<file path="src/rtl/calc_pkg.sv">
// rtl/calc_pkg.sv - shared constants, FSM encoding and helpers for the calculator sequencer
// Contents: op_code values, operand/result widths, EXEC step count, state enum,
//           priority picker for simultaneous key events, zero-extension helper.
package calc_pkg;

    localparam int OPERAND_W  = 4;
    localparam int RESULT_W   = 8;
    localparam int EXEC_STEPS = 4;
    localparam int STEP_W     = $clog2(EXEC_STEPS);

    localparam logic [1:0] OP_ADD = 2'd0;
    localparam logic [1:0] OP_SUB = 2'd1;
    localparam logic [1:0] OP_MUL = 2'd2;
    localparam logic [1:0] OP_DIV = 2'd3;

    typedef enum logic [1:0] {
        ST_IDLE = 2'd0,
        ST_EXEC = 2'd1,
        ST_SHOW = 2'd2
    } state_e;

    // Lowest key index wins when several press events land in the same cycle.
    function automatic logic [1:0] pick_op(input logic [3:0] ev);
        if (ev[0])      return OP_ADD;
        else if (ev[1]) return OP_SUB;
        else if (ev[2]) return OP_MUL;
        else            return OP_DIV;
    endfunction

    function automatic logic [RESULT_W-1:0] zext(input logic [OPERAND_W-1:0] v);
        return {{(RESULT_W-OPERAND_W){1'b0}}, v};
    endfunction

endpackage

</file>
<file path="src/rtl/key_debounce.sv">
// rtl/key_debounce.sv - 2-FF synchronizer, debounce counter and press pulse for one key
// Ports: clk, rst (sync, active-high), key_n (raw active-low button),
//        press (one-cycle pulse on a debounced press).
module key_debounce #(
    parameter int unsigned DEBOUNCE_CYCLES = 500000
) (
    input  logic clk,
    input  logic rst,
    input  logic key_n,
    output logic press
);

    localparam int CNT_W = $clog2(DEBOUNCE_CYCLES + 1);

    logic             sync1_q;
    logic             sync2_q;
    logic             level_q;
    logic             press_q;
    logic [CNT_W-1:0] cnt_q;

    always_ff @(posedge clk) begin
        if (rst) begin
            sync1_q <= 1'b1;
            sync2_q <= 1'b1;
            level_q <= 1'b1;
            press_q <= 1'b0;
            cnt_q   <= '0;
        end else begin
            sync1_q <= key_n;
            sync2_q <= sync1_q;
            press_q <= 1'b0;
            if (sync2_q != level_q) begin
                // The DEBOUNCE_CYCLES-th consecutive differing sample commits the new level.
                if (cnt_q == CNT_W'(DEBOUNCE_CYCLES - 1)) begin
                    level_q <= sync2_q;
                    press_q <= ~sync2_q;
                    cnt_q   <= '0;
                end else begin
                    cnt_q <= cnt_q + 1'b1;
                end
            end else begin
                cnt_q <= '0;
            end
        end
    end

    assign press = press_q;

endmodule

</file>
<file path="src/rtl/calc_seq_ctrl.sv">
// rtl/calc_seq_ctrl.sv - key-driven sequencer and multi-cycle datapath for the 4-bit calculator
// Ports: clk, rst (sync, active-high); sw_a/sw_b raw operand switches; key_n raw
//        active-low op buttons [0]=add [1]=sub [2]=mul [3]=div; op_a/op_b/op_code
//        latched request; result/error held for display; busy during EXEC; done pulse.
module calc_seq_ctrl
    import calc_pkg::*;
#(
    parameter int unsigned DEBOUNCE_CYCLES = 500000
) (
    input  logic                 clk,
    input  logic                 rst,
    input  logic [OPERAND_W-1:0] sw_a,
    input  logic [OPERAND_W-1:0] sw_b,
    input  logic [3:0]           key_n,
    output logic [OPERAND_W-1:0] op_a,
    output logic [OPERAND_W-1:0] op_b,
    output logic [1:0]           op_code,
    output logic [RESULT_W-1:0]  result,
    output logic                 error,
    output logic                 busy,
    output logic                 done
);

    logic [3:0] press;

    for (genvar i = 0; i < 4; i++) begin : g_key
        key_debounce #(
            .DEBOUNCE_CYCLES(DEBOUNCE_CYCLES)
        ) u_key (
            .clk   (clk),
            .rst   (rst),
            .key_n (key_n[i]),
            .press (press[i])
        );
    end

    state_e                  state_q;
    logic [OPERAND_W-1:0]    op_a_q;
    logic [OPERAND_W-1:0]    op_b_q;
    logic [1:0]              op_code_q;
    logic [RESULT_W-1:0]     result_q;
    logic                    error_q;
    logic                    busy_q;
    logic                    done_q;
    logic [STEP_W-1:0]       step_q;
    logic [RESULT_W-1:0]     acc_q;
    logic [OPERAND_W-1:0]    rem_q;
    logic [EXEC_STEPS-2:0]   quot_q;

    logic                    last_step;
    logic [RESULT_W-1:0]     mul_d;
    logic [OPERAND_W:0]      div_shift;
    logic                    div_qbit;
    logic [OPERAND_W-1:0]    div_diff;
    logic [OPERAND_W-1:0]    rem_d;
    logic                    fin;
    logic [RESULT_W-1:0]     fin_result;
    logic                    fin_error;

    always_comb begin
        last_step  = (step_q == STEP_W'(EXEC_STEPS - 1));

        // Shift-and-add: bit step_q of B adds A<<step_q.
        mul_d      = acc_q + (op_b_q[step_q] ? (zext(op_a_q) << step_q) : '0);

        // Restoring division, dividend bits taken MSB first. When the subtract
        // succeeds the true difference is below B, so 4 bits hold it exactly.
        div_shift  = {rem_q, op_a_q[STEP_W'(OPERAND_W - 1) - step_q]};
        div_qbit   = (div_shift >= {1'b0, op_b_q});
        div_diff   = div_shift[OPERAND_W-1:0] - op_b_q;
        rem_d      = div_qbit ? div_diff : div_shift[OPERAND_W-1:0];

        fin        = 1'b0;
        fin_result = '0;
        fin_error  = 1'b0;
        case (op_code_q)
            OP_ADD: begin
                fin        = 1'b1;
                fin_result = zext(op_a_q) + zext(op_b_q);
            end
            OP_SUB: begin
                fin = 1'b1;
                if (op_a_q >= op_b_q) fin_result = zext(op_a_q - op_b_q);
                else                  fin_error  = 1'b1;
            end
            OP_MUL: begin
                fin        = last_step;
                fin_result = mul_d;
            end
            default: begin
                // Divide by zero is caught on the first EXEC cycle.
                if (op_b_q == '0) begin
                    fin       = 1'b1;
                    fin_error = 1'b1;
                end else begin
                    fin        = last_step;
                    fin_result = zext({quot_q, div_qbit});
                end
            end
        endcase
    end

    always_ff @(posedge clk) begin
        if (rst) begin
            state_q   <= ST_IDLE;
            op_a_q    <= '0;
            op_b_q    <= '0;
            op_code_q <= OP_ADD;
            result_q  <= '0;
            error_q   <= 1'b0;
            busy_q    <= 1'b0;
            done_q    <= 1'b0;
            step_q    <= '0;
            acc_q     <= '0;
            rem_q     <= '0;
            quot_q    <= '0;
        end else begin
            done_q <= 1'b0;
            case (state_q)
                ST_IDLE, ST_SHOW: begin
                    if (|press) begin
                        op_a_q    <= sw_a;
                        op_b_q    <= sw_b;
                        op_code_q <= pick_op(press);
                        step_q    <= '0;
                        acc_q     <= '0;
                        rem_q     <= '0;
                        quot_q    <= '0;
                        busy_q    <= 1'b1;
                        state_q   <= ST_EXEC;
                    end
                end
                ST_EXEC: begin
                    // Press events arriving here are dropped, not queued.
                    if (fin) begin
                        result_q <= fin_result;
                        error_q  <= fin_error;
                        done_q   <= 1'b1;
                        busy_q   <= 1'b0;
                        state_q  <= ST_SHOW;
                    end else begin
                        step_q <= step_q + 1'b1;
                        acc_q  <= mul_d;
                        rem_q  <= rem_d;
                        quot_q <= {quot_q[EXEC_STEPS-3:0], div_qbit};
                    end
                end
                default: state_q <= ST_IDLE;
            endcase
        end
    end

    assign op_a    = op_a_q;
    assign op_b    = op_b_q;
    assign op_code = op_code_q;
    assign result  = result_q;
    assign error   = error_q;
    assign busy    = busy_q;
    assign done    = done_q;

endmodule

</file>
<file path="config.mk">
export PLATFORM = asap7
export DESIGN_NAME = calc_seq_ctrl
export DESIGN_NICKNAME = d
export VERILOG_FILES = /design/src/rtl/calc_pkg.sv /design/src/rtl/key_debounce.sv /design/src/rtl/calc_seq_ctrl.sv
export SDC_FILE = /design/constraint.sdc
export NUM_CORES = 1
export LEC_CHECK = 0
export BUFFER_PORTS_ARGS = -buffer_cell BUFx4_ASAP7_75t_R
export CORE_ASPECT_RATIO = 2
export CORE_MARGIN = 1
export CORE_UTILIZATION = 40
export CORNER = TC
export DETAILED_ROUTE_END_ITERATION = 8
export SYNTH_ARGS = -nofsm -noshare
export SYNTH_HDL_FRONTEND = slang
export SYNTH_SLANG_ARGS = --single-unit
</file>
<file path="constraint.sdc">
# times in ps, capacitances in fF
create_clock -name clk -period 467 [get_ports clk]
set_input_delay 23.35 -clock clk [delete_from_list [all_inputs] [get_ports clk]]
set_output_delay 23.35 -clock clk [all_outputs]
set_load 5 [all_outputs]
</file>
* Yosys cells after proc, flatten, opt, wreduce, memory -nomap -nowiden
Cells that the tools add are included.
** Storage, ports and cells
- Logic and storage cells :: 138
- Input port bits :: 14
- Output and inout bits :: 21
- Bits in registers :: 132
** Cells by class
- Bitwise logic cells :: 13
- Add/subtract/negate cells :: 10
- $lt $le $gt $ge :: 4
- Mux-type cells :: 36
- Equal/unequal tests :: 16
- Shift-type cells :: 1
- Reduce and logical (&&, ||, !) cells :: 26
** Operators by type and width (count)
- 19-bit by 1-bit adder with 19-bit output, second input constant :: 4
- 19-bit equality test, second input constant :: 4
- 8-bit two-way mux :: 3
- 8-bit case mux with 3 select lines :: 1
- 3-bit OR reduction :: 8
- 4-bit two-way mux :: 5
- 8-bit case mux with 2 select lines :: 1
- 2-bit AND reduction :: 7
- 1-bit inverter :: 13
- 2-bit two-way mux :: 6
- 1-bit two-way mux :: 9
- 8-bit adder :: 1
- 2-bit case mux with 2 select lines :: 2
- 4-bit case mux with 2 select lines :: 1
- 2-bit OR reduction :: 4
- 4-bit by 2-bit << shifter with 8-bit output :: 1
- 4-bit subtractor :: 2
- 2-bit equality test, second input constant :: 3
- 2-bit by 3-bit less-than comparator with 1-bit output, second input constant :: 2
- 3-bit two-way mux :: 2
- 2-bit inequality test, second input constant :: 3
- 1-bit case mux with 2 select lines :: 3
- 3-bit case mux with 2 select lines :: 1
- 3-bit AND reduction :: 2
- 12 further kinds :: 18

* Logic depth before layout (Yosys ltp)
Gate-level depths: netlist of run 1.
- Word-level depth :: 7
- Mapped depth :: 13
- Gate-level depth less buffers :: 11

* By module
Synthesis of run 1 repeated with hierarchy kept, for this count alone.
** Unflattened totals
- Cell total of the unflattened synthesis :: 784
- Area total of the unflattened synthesis :: 104.101 sq um
** By module, submodules not included
- key_debounce at g_key[0].u_key ... :: sequential area each 6.707 sq um, area each 15.192 sq um, cells an instance 107, instances 3
- calc_seq_ctrl :: sequential area each 11.664 sq um, area each 42.399 sq um, cells an instance 346, instances 1
- key_debounce at g_key[3].u_key :: sequential area each 6.707 sq um, area each 16.125 sq um, cells an instance 117, instances 1

* Worst setup path before layout of run 1
OpenSTA, ideal clock, no wires.
- Path kind :: reg2reg
- Start point :: reg step_q[1]
- End point :: reg acc_q[6]
- Clock period less this slack :: 471.1 ps
- Path buffers :: 2
- Data required time :: 446.6 ps
- Stages on the path, launching flop included :: 14
- Setup time :: 20.4 ps
- Data arrival time :: 450.7 ps
- Path slack :: -4.1 ps
- Cell sequence :: DFFHQNx1 -> BUFx2 -> INVx1 -> BUFx2 -> OR4x1 -> AND2x2 -> FAx1 -> INVx1 -> OA31x2 -> AOI21x1 -> AO32x1 -> OA211x2 -> OA211x2 -> AO221x1
** Between the ends
- Cells in the longest elaborated chain, start to end :: 6
- Elaborated cells between the ends (all ways) :: 12
- Those cells by class :: add/sub: 1; eq/ne: 2; shift: 1; mux: 7; reduce/logical: 1
** Ends and longest elaborated chain
- start, declared :: RTL line calc_seq_ctrl.sv:45 : logic [STEP_W-1:0] step_q;
- start signal, assigned :: RTL line calc_seq_ctrl.sv:142 : step_q <= step_q + 1'b1;
- 1-bit binary-select mux with 2-bit select :: RTL line calc_seq_ctrl.sv:64 : mul_d = acc_q + (op_b_q[step_q] ? (zext(op_a_q) << step_q) : '0);
- 1-bit two-way mux (implied by the code) :: RTL line calc_seq_ctrl.sv:64
- 8-bit two-way mux :: RTL line calc_seq_ctrl.sv:64
- 8-bit adder :: RTL line calc_seq_ctrl.sv:64
- 8-bit two-way mux :: RTL line calc_seq_ctrl.sv:135 : if (fin) begin
- 8-bit case mux with 2 select lines :: RTL line calc_seq_ctrl.sv:119 : case (state_q)
- end signal, assigned :: RTL line calc_seq_ctrl.sv:143 : acc_q <= mul_d;
- end, declared :: RTL line calc_seq_ctrl.sv:46 : logic [RESULT_W-1:0] acc_q;
Several ways; a longest one is shown, not always the timed one. The select of a mux whose other input is x is not followed.
A chain may end at the register's enable or synchronous reset.

* Worst setup path in the final report of run 1
- Start point :: reg op_a_q[0], in the netlist op_a[0]
- End point :: reg acc_q[6]
** Between the ends
- Cells in the longest elaborated chain, start to end :: 5
** Ends and longest elaborated chain
- start, declared :: RTL line calc_seq_ctrl.sv:38 : logic [OPERAND_W-1:0] op_a_q;
- start signal, assigned :: RTL line calc_seq_ctrl.sv:122 : op_a_q <= sw_a;
- 4-bit by 2-bit << shifter with 8-bit output :: RTL line calc_seq_ctrl.sv:64
- 8-bit two-way mux :: RTL line calc_seq_ctrl.sv:64
- 8-bit adder :: RTL line calc_seq_ctrl.sv:64
- 8-bit two-way mux :: RTL line calc_seq_ctrl.sv:135
- 8-bit case mux with 2 select lines :: RTL line calc_seq_ctrl.sv:119
Every way passes these cells. The select of a mux whose other input is x is not followed.

==> results, run 1 <==
- The flow ran to the end, and the final reports show no timing, DRC or antenna violations.
- The CTS tree is built.
- The final route contains 6840 vias.
- Counting every net in the synthesized netlist gives 783.
- The leading register cell type out of synthesis is DFFHQNx1_ASAP7_75t_R.
- The area share of xor/xnor cells in the synthesized design is 4.063%.
- The kind of start point of the critical path is a flip-flop.
- The total setup buffers inserted after CTS is 0.
- The first global-routing pass estimated 3193 um of wire.
- The floorplan has 81 rows.
- The share of the synthesized area in compound gates (AO/OA/AOI/OAI) is 16.92%.
- By startpoint and endpoint, the worst setup path is classified as flip-flop to flip-flop.
- The startpoint of the worst register-to-register path is op_a[0]$_SDFFE_PP0P_.
- The depth of the worst register-to-register path is 10.
- The final critical path takes up 91.84% of the cycle.
- Subtracting the final worst setup slack from the clock period gives 428.9 ps.
- At the pin with the least slew margin, the transition time is 147.9 ps.
- The count of port buffers added during placement is 34.
- The longest clock path from root to sink contains 2 buffers.
- The worst register-to-register path ends at acc_q[6]$_SDFFE_PP0P_.
- The number of hold violations in the final report is 0.
- The count of yosys warnings during synthesis is 1.
- The via count of the first global-routing pass is 6737.
- The proportion of register bits with asynchronous set or reset after synthesis is 0%.
- Buffers inserted during clock tree synthesis total 17.
- The total of flip-flops plus latches after synthesis is 132.
- For this design, the sink count on the clock tree is 132.
- The final antenna diode count is 0.
- The path with the worst hold slack has its endpoint at rem_q[0]$_SDFFE_PP0P_.
- Ranked by total cell area, the synthesized netlist is headed by DFFHQNx1_ASAP7_75t_R, AND3x1_ASAP7_75t_R, NAND2x1_ASAP7_75t_R, OR3x1_ASAP7_75t_R, INVx1_ASAP7_75t_R.
- The post-route netlist has 30.12% of its cells at a drive strength greater than 1.
- The tree is rooted in a BUFx8_ASAP7_75t_R.
- In the final design database the tool counted 828 nets.
- The max capacitance violation total is 0.
- The data arrival time of the critical path is 489 ps.
- The maximum frequency from static timing analysis is 2332 MHz.
- Of the synthesized area, sequential elements account for 39.01%.
- The overall track demand over capacity in global routing is 7.923%.
- The library cell with the largest summed area after synthesis is DFFHQNx1_ASAP7_75t_R.
- In the synthesized netlist, the number of instances is 762.
- By area, the combinational part of the netlist is dominated by simple AND/OR/NAND/NOR gates.
- The number of failing setup endpoints in the final timing report is 0.
- In this run the count of I/O pins placed on the die edge is 35.
- The leakage power is 0.1124 uW.
- The pre-CTS setup slack is 47.06 ps.
- The post-detailed-route count of antenna-violating nets is 0.
- A synthesized cell averages 0.1295 um2.
- The mapped netlist covers 98.68 um2.
- The filler cells instantiated in the layout total 1188.
- The floorplan core area is 242.1 um2.
- Across all setup checks in the final design, the least slack found is 38.11 ps.
- The per-cell routed wire length is 2.029 um.
- The library cell with the highest instance count after synthesis is DFFHQNx1_ASAP7_75t_R.
- For this configuration, the core starts out at a cell density of 40.76%.
- The element type at the critical path end is a flip-flop.
- The count of distinct cell types in the synthesized netlist is 36.
- The number of slew-limit violations in the final report is 0.
- The die footprint is 317.3 um2.
- Adding up every negative setup slack in the final design gives 0 ps.
- Buffers inserted to repair hold after CTS numbered 14.
- The launch instance of the worst min-delay path is rst.
- The share of synthesized cell area in full adder, half adder and majority cells is 1.980%.
- Setup repair after global routing left no endpoint under its margin.
- The post-synthesis simple-gate area fraction is 31.96%.
- The clock-pin slew reported for the worst setup and hold paths after clock tree synthesis is 12 ps.
- The die is 13.11 um wide.
- The ratio of total power to cell area is 7234 mW/mm2.
- The largest net degree at the start of global routing is 27.
- In the routed layout, each cell is associated on average with a via count of 6.965.
- For the worst setup path, the data required time is 527 ps.
- The peak supply drop is 0.004306 V.
- The design draws 823.7 uW.
- Counting instances, the worst hold path has a depth of 3.
- From bottom edge to top edge, the die measures 24.21 um.
- Sorting the synthesized cells by how often they occur yields DFFHQNx1_ASAP7_75t_R, AND3x1_ASAP7_75t_R, NAND2x1_ASAP7_75t_R.
- The last weighted congestion value of the routability-driven placer is 0.5312.
- In this run the worst hold path is classified as input pin to flip-flop.
- The post-detailed-routing wire length is 1992 um.
- In the routed design, unresolved DRC markers number 0.
- The H-tree was split into 4 levels.
- The remaining global-route overflow is 0.
- The worst hold slack after final layout is 6.655 ps.
- The number of cells upsized or downsized after cts is 0.
- The setup slack of the most critical reg-to-reg path is 38 ps.
- The top cell type by area accounts for 39.01% of the synthesized area.
- The HPWL after detailed placement is 1525 um.
- The maximum fanout along the worst path is 7.
- The tightest slew margin relative to the limit is 53.78%.
- The layout-stage area growth over the synthesis result is 15.40%.
- The detailed router finished its first iteration with 142 violations.
- The latest clock arrival within the worst-skew pair is 83 ps.
- Clock skew on the completed layout was measured at 12.01 ps.
- For this run, the detailed router's first-pass iteration total came to 4.
[kinds of logic after synthesis]
logic type / after synthesis
AO/OA/AOI/OAI: 133
AND/OR/NAND/NOR: 350
adder cells (fa/ha/maj): 11
flip-flops: 132
buffers and inverters: 111
XOR/XNOR: 25
[power breakdown]
group	internal, uW	total [uW]	switching [uW]	leakage [uW]
registers	339	340	1.13	0.0289
logic	6.72	13.0	6.22	0.0722
clock network	320	471	151	0.0113
total	665	824	158	0.112
[flip-flops by register name (all words and copies together), names as in the netlist, 3 cells and up]
| register | cells |
|---|---|
| quot_q | 3 |
| g_key.u_key.press | 4 |
| acc_q | 8 |
| g_key.u_key.sync2_q | 4 |
| op_a | 4 |
| g_key.u_key.level_q | 4 |
| g_key.u_key.cnt_q | 76 |
| result | 8 |
| rem_q | 4 |
| g_key.u_key.sync1_q | 4 |
| op_b | 4 |
[final cells by class]
type / instances / area (um2) / share of cell area, %
Inverter: 74 / 3.251 / 2.855
Timing Repair Buffer: 63 / 5.759 / 5.058
Sequential cell: 132 / 38.49 / 33.80
Clock buffer: 28 / 7.130 / 6.261
Tap cell: 162 / 4.724 / 4.149
Clock inverter: 4 / 0.3208 / 0.2817
Multi-Input combinational cell: 519 / 54.19 / 47.59
[cell usage in the layout (no fill, tap or decap), drive strengths merged]
cell and instances:
AO22 2, NAND2 77, OR5 14, AO33 2, OA31 3, AO21 18, OAI21 23, OA21 20
OR4 8, OR3 59, NAND3 1, AOI221 1, AND4 20, NOR2 22, XNOR2 9, OA211 26
AO221 6, XOR2 16, AND5 1, AO31 1, BUF 91, AO32 5, DFFHQN 132, AND2 26
AOI21 9, INV 78, AOI211 2, MAJ 4, OAI22 4, AND3 87, AOI22 2, OR2 35
OA222 2, AO211 7, FA 7
[routing by layer]
| layer | vias up | wire length [um] | global-route usage, % |
|---|---|---|---|
| M7 | - | 0 | 0 |
| M6 | 0 | 0 | 0 |
| M5 | 0 | 78 | 3.261 |
| M4 | 60 | 110 | 1.956 |
| M3 | 281 | 1168 | 18.59 |
| M2 | 3769 | 634 | 14.19 |
| M1 | 2730 | - | - |
[metrics by stage]
step | area, um2 | std cells | utilization (%)
detailed placement | 105.2 | 933 | 43.44
CTS | 113.7 | 979 | 46.94
finish | 113.9 | 982 | 47.03
global placement | 105.2 | 933 | 43.44
floorplan | 98.69 | 762 | -
global route | 113.9 | 982 | 47.03
[critical path, cell delays in order, from the launching register on]
cell	delay [ps]
DFFHQNx1_ASAP7_75t_R	72
OR4x1_ASAP7_75t_R	47
AND2x2_ASAP7_75t_R	27
FAx1_ASAP7_75t_R	37
INVx1_ASAP7_75t_R	37
OA31x2_ASAP7_75t_R	44
AOI21x1_ASAP7_75t_R	14
AO32x1_ASAP7_75t_R	39
OA211x2_ASAP7_75t_R	39
OA211x2_ASAP7_75t_R	29
AO221x1_ASAP7_75t_R	20
[how the worst max path moves through the flow]
| stage | start | depth (start not counted) | slack, ps | endpoint |
|---|---|---|---|---|
| 2_1_floorplan | step_q[1]$_SDFFE_PP0P_ | 13 | 10 | acc_q[6]$_SDFFE_PP0P_ |
| 3_5_place_dp | op_a[0]$_SDFFE_PP0P_ | 10 | 47 | acc_q[6]$_SDFFE_PP0P_ |
| 6_report | op_a[0]$_SDFFE_PP0P_ | 10 | 38 | acc_q[6]$_SDFFE_PP0P_ |
| 5_1_grt | op_a[0]$_SDFFE_PP0P_ | 10 | 26 | acc_q[6]$_SDFFE_PP0P_ |
| 3_3_place_gp | op_a[0]$_SDFFE_PP0P_ | 10 | 55 | acc_q[6]$_SDFFE_PP0P_ |
| 4_1_cts | op_a[0]$_SDFFE_PP0P_ | 10 | 48 | acc_q[6]$_SDFFE_PP0P_ |
Note: power is estimated with default switching activity, not from simulation.
==> inputs of run 2 (changes only) <==
--- a/config.mk
+++ b/config.mk
@@ -11,6 +11,7 @@
 export CORE_UTILIZATION = 40
 export CORNER = TC
 export DETAILED_ROUTE_END_ITERATION = 8
+export REMOVE_ABC_BUFFERS = 1
 export SYNTH_ARGS = -nofsm -noshare
 export SYNTH_HDL_FRONTEND = slang
 export SYNTH_SLANG_ARGS = --single-unit
==> results, run 2 (same netlist as run 1, synthesis figures left out) <==
- The wire length of the first global-routing pass is 3190 um (about the same).
- The count of clock tree sinks is 132 (unchanged).
- The fraction of layout cells with a size suffix above 1 came to 29.40% (-0.72 points).
- The net count of the finished layout is 821 (-0.85%).
- The power dissipated by switching net loads was 187.5 uW (+18%).
- The post-detailed-route count of antenna-violating nets was 0 (unchanged).
- The filler-free cell count of the finished design was 975 (-0.71%).
- The tightest slew margin relative to the limit was 54.02% (+0.24 points).
- The pre-CTS setup slack is 42.81 ps (-4.243 ps).
- The per-cell routed wire length is 2.089 um (+3.0%).
- The share of power burned in combinational logic is 1.4% (-0.2 points).
- The last weighted congestion value of the routability-driven placer was 0.5392 (+1.5%).
- The routed length on M3 is 1221 um (+4.5%).
- The die footprint is 317.3 um2 (unchanged).
- The worst setup path is launched from a flip-flop.
- The DRC violations left is 0 (unchanged).
- The layout-stage area growth over the synthesis result is 16.84%.
- The post-detailed-routing wire length is 2037 um (+2.3%).
- Setup repair after global routing left no endpoint under its margin.
- The critical path ends at acc_q[6]$_SDFFE_PP0P_.
- The M4 layer wire length in the routed design is 112 um (+1.8%).
- The remaining global-route overflow is 0 (unchanged).
- The leakage power was 0.1137 uW (+1.1%).
- The critical path goes through NAND2x1, OR3x1, AND2x2, FAx1, INVx1, AOI221x1, OR3x1, AO32x1, OA211x2, OA211x2, AO221x1.
- The number of optimization iterations in the first detailed-route pass is 4 (unchanged).
- The worst hold slack after final layout is 3.386 ps (-3.269 ps).
- The number of failing setup endpoints in the final timing report came to 0 (unchanged).
- The part of the total power dissipated in the clock network is 60.6% (+3.5 points).
- The post-route clock period utilization came to 93.48% (+1.6 points).
- The depth of the worst register-to-register path is 11 (+1).
- The cell count after placement came to 930 (-0.32%).
- The cell at the root of the clock tree is BUFx8_ASAP7_75t_R.
- The maximum fanout along the worst path is 7 (unchanged).
- The power share of the sequential group is 38.0% (-3.3 points).
- The number of slew-limit violations in the final report came to 0 (unchanged).
- The final antenna diode count is 0 (unchanged).
- The library cell used most frequently in the layout, excluding fill and tap cells, is DFFHQNx1_ASAP7_75t_R.
- The via count of the first global-routing pass is 6568 (-2.5%).
- For this design, the slowest cell found on the critical path is DFFHQNx1_ASAP7_75t_R.
- The average via count per standard cell is 6.881 (-1.2%).
- The kind of cell with the highest combined delay along the critical path is compound AO/OA/AOI/OAI gates.
- The combined buffer and inverter count along the critical path is 1 (unchanged).
- The total vias in the final route was 6709 (-1.9%).
- The CTS tree is built.
- The cell count along the critical path was 11 (+1).
- The total setup buffers inserted after CTS is 0 (unchanged).
- The latest clock arrival within the worst-skew pair was 80 ps (-2 ps).
- The count of port buffers added during placement is 34 (unchanged).
- The number of levels the H-tree was split into is 4 (unchanged).
- The setup slack of the most critical reg-to-reg path was 30 ps (-8 ps).
- In the layout the commonest cells are DFFHQNx1_ASAP7_75t_R, AND3x1_ASAP7_75t_R, NAND2x1_ASAP7_75t_R, INVx1_ASAP7_75t_R, OR3x1_ASAP7_75t_R.
- The die height is 24.21 um (unchanged).
- The run finished with clean final reports.
- The switching power share of the total was 20.97% (+1.7 points).
- The post-route M2 wirelength was 656 um (+3.5%).
- The peak supply drop is 0.007021 V (+63%).
- The worst stage delay on the critical path was 73 ps (about the same).
- The maximum frequency from static timing analysis is 2291 MHz (-1.8%).
- The die width was 13.11 um (unchanged).
- The least setup slack across all paths after layout is 30.46 ps (-7.649 ps).
- The minimum clock period after layout was 436.5 ps (+7.649 ps).
- The data arrival time of the critical path is 506 ps (+17 ps).
- The post-detailed-placement half-perimeter wirelength is 1525 um (about the same).
- In this run the critical register-to-register path is launched from step_q[0]$_SDFFE_PP0P_.
- The number of buffers added to fix hold violations after cts is 10 (-4).
- The DRC violation total after the first TritonRoute iteration is 179 (+26%).
- The total internal power is 706.6 uW (+6.2%).
- The max capacitance violation total came to 0 (unchanged).
- STA classifies the critical path endpoint as a flip-flop.
- The terminus of the critical flop-to-flop path is acc_q[6]$_SDFFE_PP0P_.
- The largest net degree at the start of global routing came to 32 (+19%).
- The number of cells upsized or downsized after cts is 0 (unchanged).
- The setup total negative slack is 0 ps (unchanged).
- Counting flops per register, the top entry is g_key.u_key.cnt_q.
- The ratio of total power to cell area is 7755 mW/mm2 (+7.2%).
- The initial core utilization is 40.76% (unchanged).
- The floorplan core area was 242.1 um2 (unchanged).
- The slew at the pin with the worst max-slew slack is 147.2 ps (-0.7682 ps).
- The overall track demand over capacity in global routing is 7.966% (+0.043 points).
- The number of hold violations in the final report came to 0 (unchanged).
- The type of the worst min-delay path is input pin to flip-flop.
- The data required time of the worst path is 537 ps (+9 ps).
- The clock-pin slew reported for the worst setup and hold paths after clock tree synthesis is 13 ps (+2 ps).
- The flip-flop count of the largest register, all copies and words added came to 76 (unchanged).
- The boundary pin count is 35 (unchanged).
- The setup path with the least slack is of type flip-flop to flip-flop.
- The critical path starts at step_q[0]$_SDFFE_PP0P_.
- The total clock buffers created by CTS is 17 (unchanged).
- The setup clock skew after layout was 7.779 ps (-4.232 ps).
- The clock tree buffer depth is 2 (unchanged).
- The number of placement rows is 81 (unchanged).
[run 2: cell count changes in the layout (fill, tap and decap cells not counted), sizes merged]
| cell | delta |
|---|---|
| CKINVDC | +4 |
| BUF | -13 |
| INV | +2 |
[run 2: layout make-up]
| cell class | count | area, um2 |
|---|---|---|
| Inverter | 74 | 3.237 |
| Multi-Input combinational cell | 519 | 54.19 |
| Fill cell | 1198 | 126.8 |
| Timing Repair Buffer | 56 | 5.263 |
| Sequential cell | 132 | 38.49 |
| Clock inverter | 10 | 1.895 |
| Tap cell | 162 | 4.724 |
| Clock buffer | 22 | 7.494 |
[run 2: metal layers]
layer / vias to the layer above / global-route usage (%) / part of all wire [%]
M1: 2716 / - / -
M2: 3718 / 14.36 / 32
M3: 243 / 19.14 / 60
M4: 32 / 2.085 / 5.5
M5: 0 / 2.459 / 2.3
M6: 0 / 0 / 0
M7: - / 0 / 0
[run 2: worst min-delay path: stages]
cell	delay, ps
BUFx4_ASAP7_75t_R	20
OR3x1_ASAP7_75t_R	13
OA211x2_ASAP7_75t_R	22
[run 2: worst min path at each step]
stage,startpoint,to,cells after the start
2_1_floorplan,rst,acc_q[2]$_SDFFE_PP0P_,1
3_3_place_gp,g_key[3].u_key.sync1_q$_SDFF_PP1_,g_key[3].u_key.sync2_q$_SDFF_PP1_,1
3_5_place_dp,g_key[1].u_key.sync1_q$_SDFF_PP1_,g_key[1].u_key.sync2_q$_SDFF_PP1_,1
4_1_cts,sw_a[2],op_a[2]$_SDFFE_PP0P_,3
5_1_grt,sw_a[0],op_a[0]$_SDFFE_PP0P_,3
6_report,sw_b[1],op_b[1]$_SDFFE_PP0P_,3
[run 2: power groups by stage]
stage	clock (uW)	combinational (uW)	sequential (uW)
6_report	542	12.7	339
3_5_place_dp	0	10.9	349
2_1_floorplan	0	5.08	349
4_1_cts	546	12.3	340
3_3_place_gp	0	10.9	349
5_1_grt	558	13.3	339
[run 2: through the flow]
stage | instance area, um2 | utilization (%) | total power (uW)
floorplan | 95.92 | - | 353.7
CTS | 115.1 | 47.53 | 898.1
global route | 115.3 | 47.62 | 910.5
detailed placement | 105.0 | 43.35 | 359.6
finish | 115.3 | 47.62 | 894.1
global placement | 105.0 | 43.35 | 359.5
==> inputs of run 3 (changes only) <==
--- a/config.mk
+++ b/config.mk
@@ -7,11 +7,13 @@
 export LEC_CHECK = 0
 export BUFFER_PORTS_ARGS = -buffer_cell BUFx4_ASAP7_75t_R
 export CORE_ASPECT_RATIO = 2
-export CORE_MARGIN = 1
+export CORE_MARGIN = 1.5
 export CORE_UTILIZATION = 40
 export CORNER = TC
+export CTS_CLUSTER_DIAMETER = 40
 export DETAILED_ROUTE_END_ITERATION = 8
 export REMOVE_ABC_BUFFERS = 1
+export SETUP_SLACK_MARGIN = 50.0
 export SYNTH_ARGS = -nofsm -noshare
 export SYNTH_HDL_FRONTEND = slang
 export SYNTH_SLANG_ARGS = --single-unit
==> results, run 3 (same netlist as run 1, synthesis figures left out) <==
- The largest net degree at the start of global routing is 27 (-16%).
- The terminus of the critical flop-to-flop path is g_key[2].u_key.cnt_q[17]$_SDFF_PP0_.
- The remaining global-route overflow is 0 (unchanged).
- The worst setup path is launched from a flip-flop.
- The setup total negative slack was 0 ps (unchanged).
- The initial core utilization is 40.76% (unchanged).
- The final antenna diode count is 0 (unchanged).
- The DRC violations left is 0 (unchanged).
- The tightest slew margin relative to the limit was 53.72% (-0.29 points).
- The type of the worst min-delay path is input pin to flip-flop.
- The startpoint of the worst register-to-register path is g_key[2].u_key.cnt_q[0]$_SDFF_PP0_.
- The number of slew-limit violations in the final report is 0 (unchanged).
- The layout-stage area growth over the synthesis result is 15.77%.
- The die height is 25.21 um (+4.1%).
- The average via count per standard cell is 6.956 (+1.1%).
- The setup clock skew after layout was 9.380 ps (+1.602 ps).
- The most common cell after layout, fill and taps aside is DFFHQNx1_ASAP7_75t_R.
- The post-detailed-routing wire length is 2029 um (-0.39%).
- The data required time of the worst path is 532 ps (-5 ps).
- The leakage power is 0.1138 uW (+0.12%).
- The number of placement rows came to 81 (unchanged).
- The number of hold violations in the final report is 0 (unchanged).
- The overall track demand over capacity in global routing is 6.937% (-1.0 points).
- The count of filler cells inserted in the layout is 1216 (+1.5%).
- The fraction of layout cells with a size suffix above 1 is 30.57% (+1.2 points).
- The wire length of the first global-routing pass was 3178 um (-0.38%).
- Setup repair after global routing could not meet its margin everywhere.
- The flow ran to the end, and the final reports show no timing, DRC or antenna violations.
- The tree is rooted in a BUFx8_ASAP7_75t_R.
- The clock-pin slew reported for the worst setup and hold paths after clock tree synthesis is 13 ps (about the same).
- The depth of the worst register-to-register path is 7 (-4).
- The via count of the first global-routing pass was 6548 (-0.30%).
- The boundary pin count is 35 (unchanged).
- The setup slack of the most critical reg-to-reg path is 56 ps (+26 ps).
- The floorplan core area is 242.1 um2 (unchanged).
- The maximum fanout along the worst path is 7 (unchanged).
- The register with the highest flop count is g_key.u_key.cnt_q.
- The per-cell routed wire length is 2.064 um (-1.2%).
- The last weighted congestion value of the routability-driven placer is 0.5254 (-2.6%).
- The clock tree buffer depth is 2 (unchanged).
- The ratio of total power to cell area is 7318 mW/mm2 (-5.6%).
- The net count of the finished layout is 829 (+0.97%).
- The minimum clock period after layout is 410.5 ps (-26.00 ps).
- The die width was 14.11 um (+7.6%).
- In the layout the commonest cells are DFFHQNx1_ASAP7_75t_R, AND3x1_ASAP7_75t_R, NAND2x1_ASAP7_75t_R, INVx1_ASAP7_75t_R, OR3x1_ASAP7_75t_R.
- The most critical setup path has its endpoint at g_key[2].u_key.cnt_q[17]$_SDFF_PP0_.
- The post-detailed-route count of antenna-violating nets was 0 (unchanged).
- The slew at the pin with the worst max-slew slack is 148.1 ps (+0.9393 ps).
- The flip-flop count of the largest register, all copies and words added is 76 (unchanged).
- The count of clock tree sinks is 132 (unchanged).
- The total clock buffers created by CTS is 17 (unchanged).
- The DRC violation total after the first TritonRoute iteration is 106 (-41%).
- The peak supply drop is 0.004036 V (-43%).
- The count of port buffers added during placement is 34 (unchanged).
- The final design utilization is 47.18% (-0.44 points).
- The post-detailed-placement half-perimeter wirelength came to 1532 um (+0.49%).
- STA classifies the critical path endpoint as a flip-flop.
- The total vias in the final route is 6838 (+1.9%).
- The worst hold slack after final layout came to 3.499 ps (+0.1131 ps).
- The number of failing setup endpoints in the final timing report is 0 (unchanged).
- The max capacitance violation total was 0 (unchanged).
- The number of levels the H-tree was split into is 4 (unchanged).
- The number of optimization iterations in the first detailed-route pass is 4 (unchanged).
- The latest clock arrival within the worst-skew pair came to 81 ps (about the same).
- The critical path in this run is classified as flip-flop to flip-flop.
- The die footprint is 355.6 um2 (+12%).
- The post-route clock period utilization is 87.91% (-5.6 points).
- In this run the worst setup path begins at g_key[2].u_key.cnt_q[0]$_SDFF_PP0_.
- TritonCTS built the clock tree.
- The maximum frequency from static timing analysis was 2436 MHz (+6.3%).
- The data arrival time of the critical path is 475 ps (-31 ps).
[run 3: per-layer routing]
| layer | wire [um] | vias up | global-route usage, % |
|---|---|---|---|
| M1 | - | 2732 | - |
| M2 | 684 | 3796 | 12.83 |
| M3 | 1191 | 270 | 16.42 |
| M4 | 113 | 40 | 1.996 |
| M5 | 40 | 0 | 1.909 |
| M6 | 0 | 0 | 0 |
| M7 | 0 | - | 0 |
[run 3: final cells by class]
cell class                      count  area (um2)  share of cell area (%)
Clock inverter                      7      0.6415                  0.5616
Tap cell                          162       4.724                   4.135
Inverter                           74       3.251                   2.846
Multi-Input combinational cell    519       54.24                   47.48
Sequential cell                   132       38.49                   33.70
Clock buffer                       25       6.955                   6.088
Timing Repair Buffer               64       5.934                   5.195
[run 3: stage by stage]
stage	instance area [um2]	worst slack, ps	std cells	power, uW
after floorplan	95.92	-46.67	725	353.7
after global placement	105.1	56.97	932	359.6
after detailed placement	105.1	51.15	932	359.7
after CTS	113.4	51.74	974	840.1
after global routing	114.2	46.85	983	853.0
final	114.2	56.46	983	836.0
[run 3: worst min path at each step]
stage | from | endpoint | slack, ps | depth (start not counted)
after floorplan | rst | acc_q[2]$_SDFFE_PP0P_ | 18 | 1
after global placement | g_key[3].u_key.sync1_q$_SDFF_PP1_ | g_key[3].u_key.sync2_q$_SDFF_PP1_ | 46 | 1
after detailed placement | g_key[1].u_key.sync1_q$_SDFF_PP1_ | g_key[1].u_key.sync2_q$_SDFF_PP1_ | 46 | 1
after CTS | sw_b[3] | op_b[3]$_SDFFE_PP0P_ | 0.1 | 3
after global routing | sw_a[3] | op_a[3]$_SDFFE_PP0P_ | 0.6 | 3
final | rst | quot_q[0]$_SDFFE_PP0P_ | 3 | 3
[run 3: worst max-delay path, cell delays in order (launching register included)]
cell and delay (ps):
DFFHQNx1_ASAP7_75t_R 64, OR5x1_ASAP7_75t_R 67, OR3x1_ASAP7_75t_R 47, OR5x1_ASAP7_75t_R 60, OR5x2_ASAP7_75t_R 76, OR3x1_ASAP7_75t_R 39, NAND2x1_ASAP7_75t_R 12, OA211x2_ASAP7_75t_R 27
[run 3: what timing repair did]
item                                    CTS  global route
setup buffers                             0             8
endpoints found under the hold margin    13             1
hold buffers                             10             1
endpoints found under the setup margin    0             7
gates resized for setup                   0             4
[run 3: where the power goes]
part           switching (uW)  internal, uW  leakage, uW
clock                     162           321       0.0116
combinational            6.58          6.56       0.0733
sequential              0.976           339       0.0289
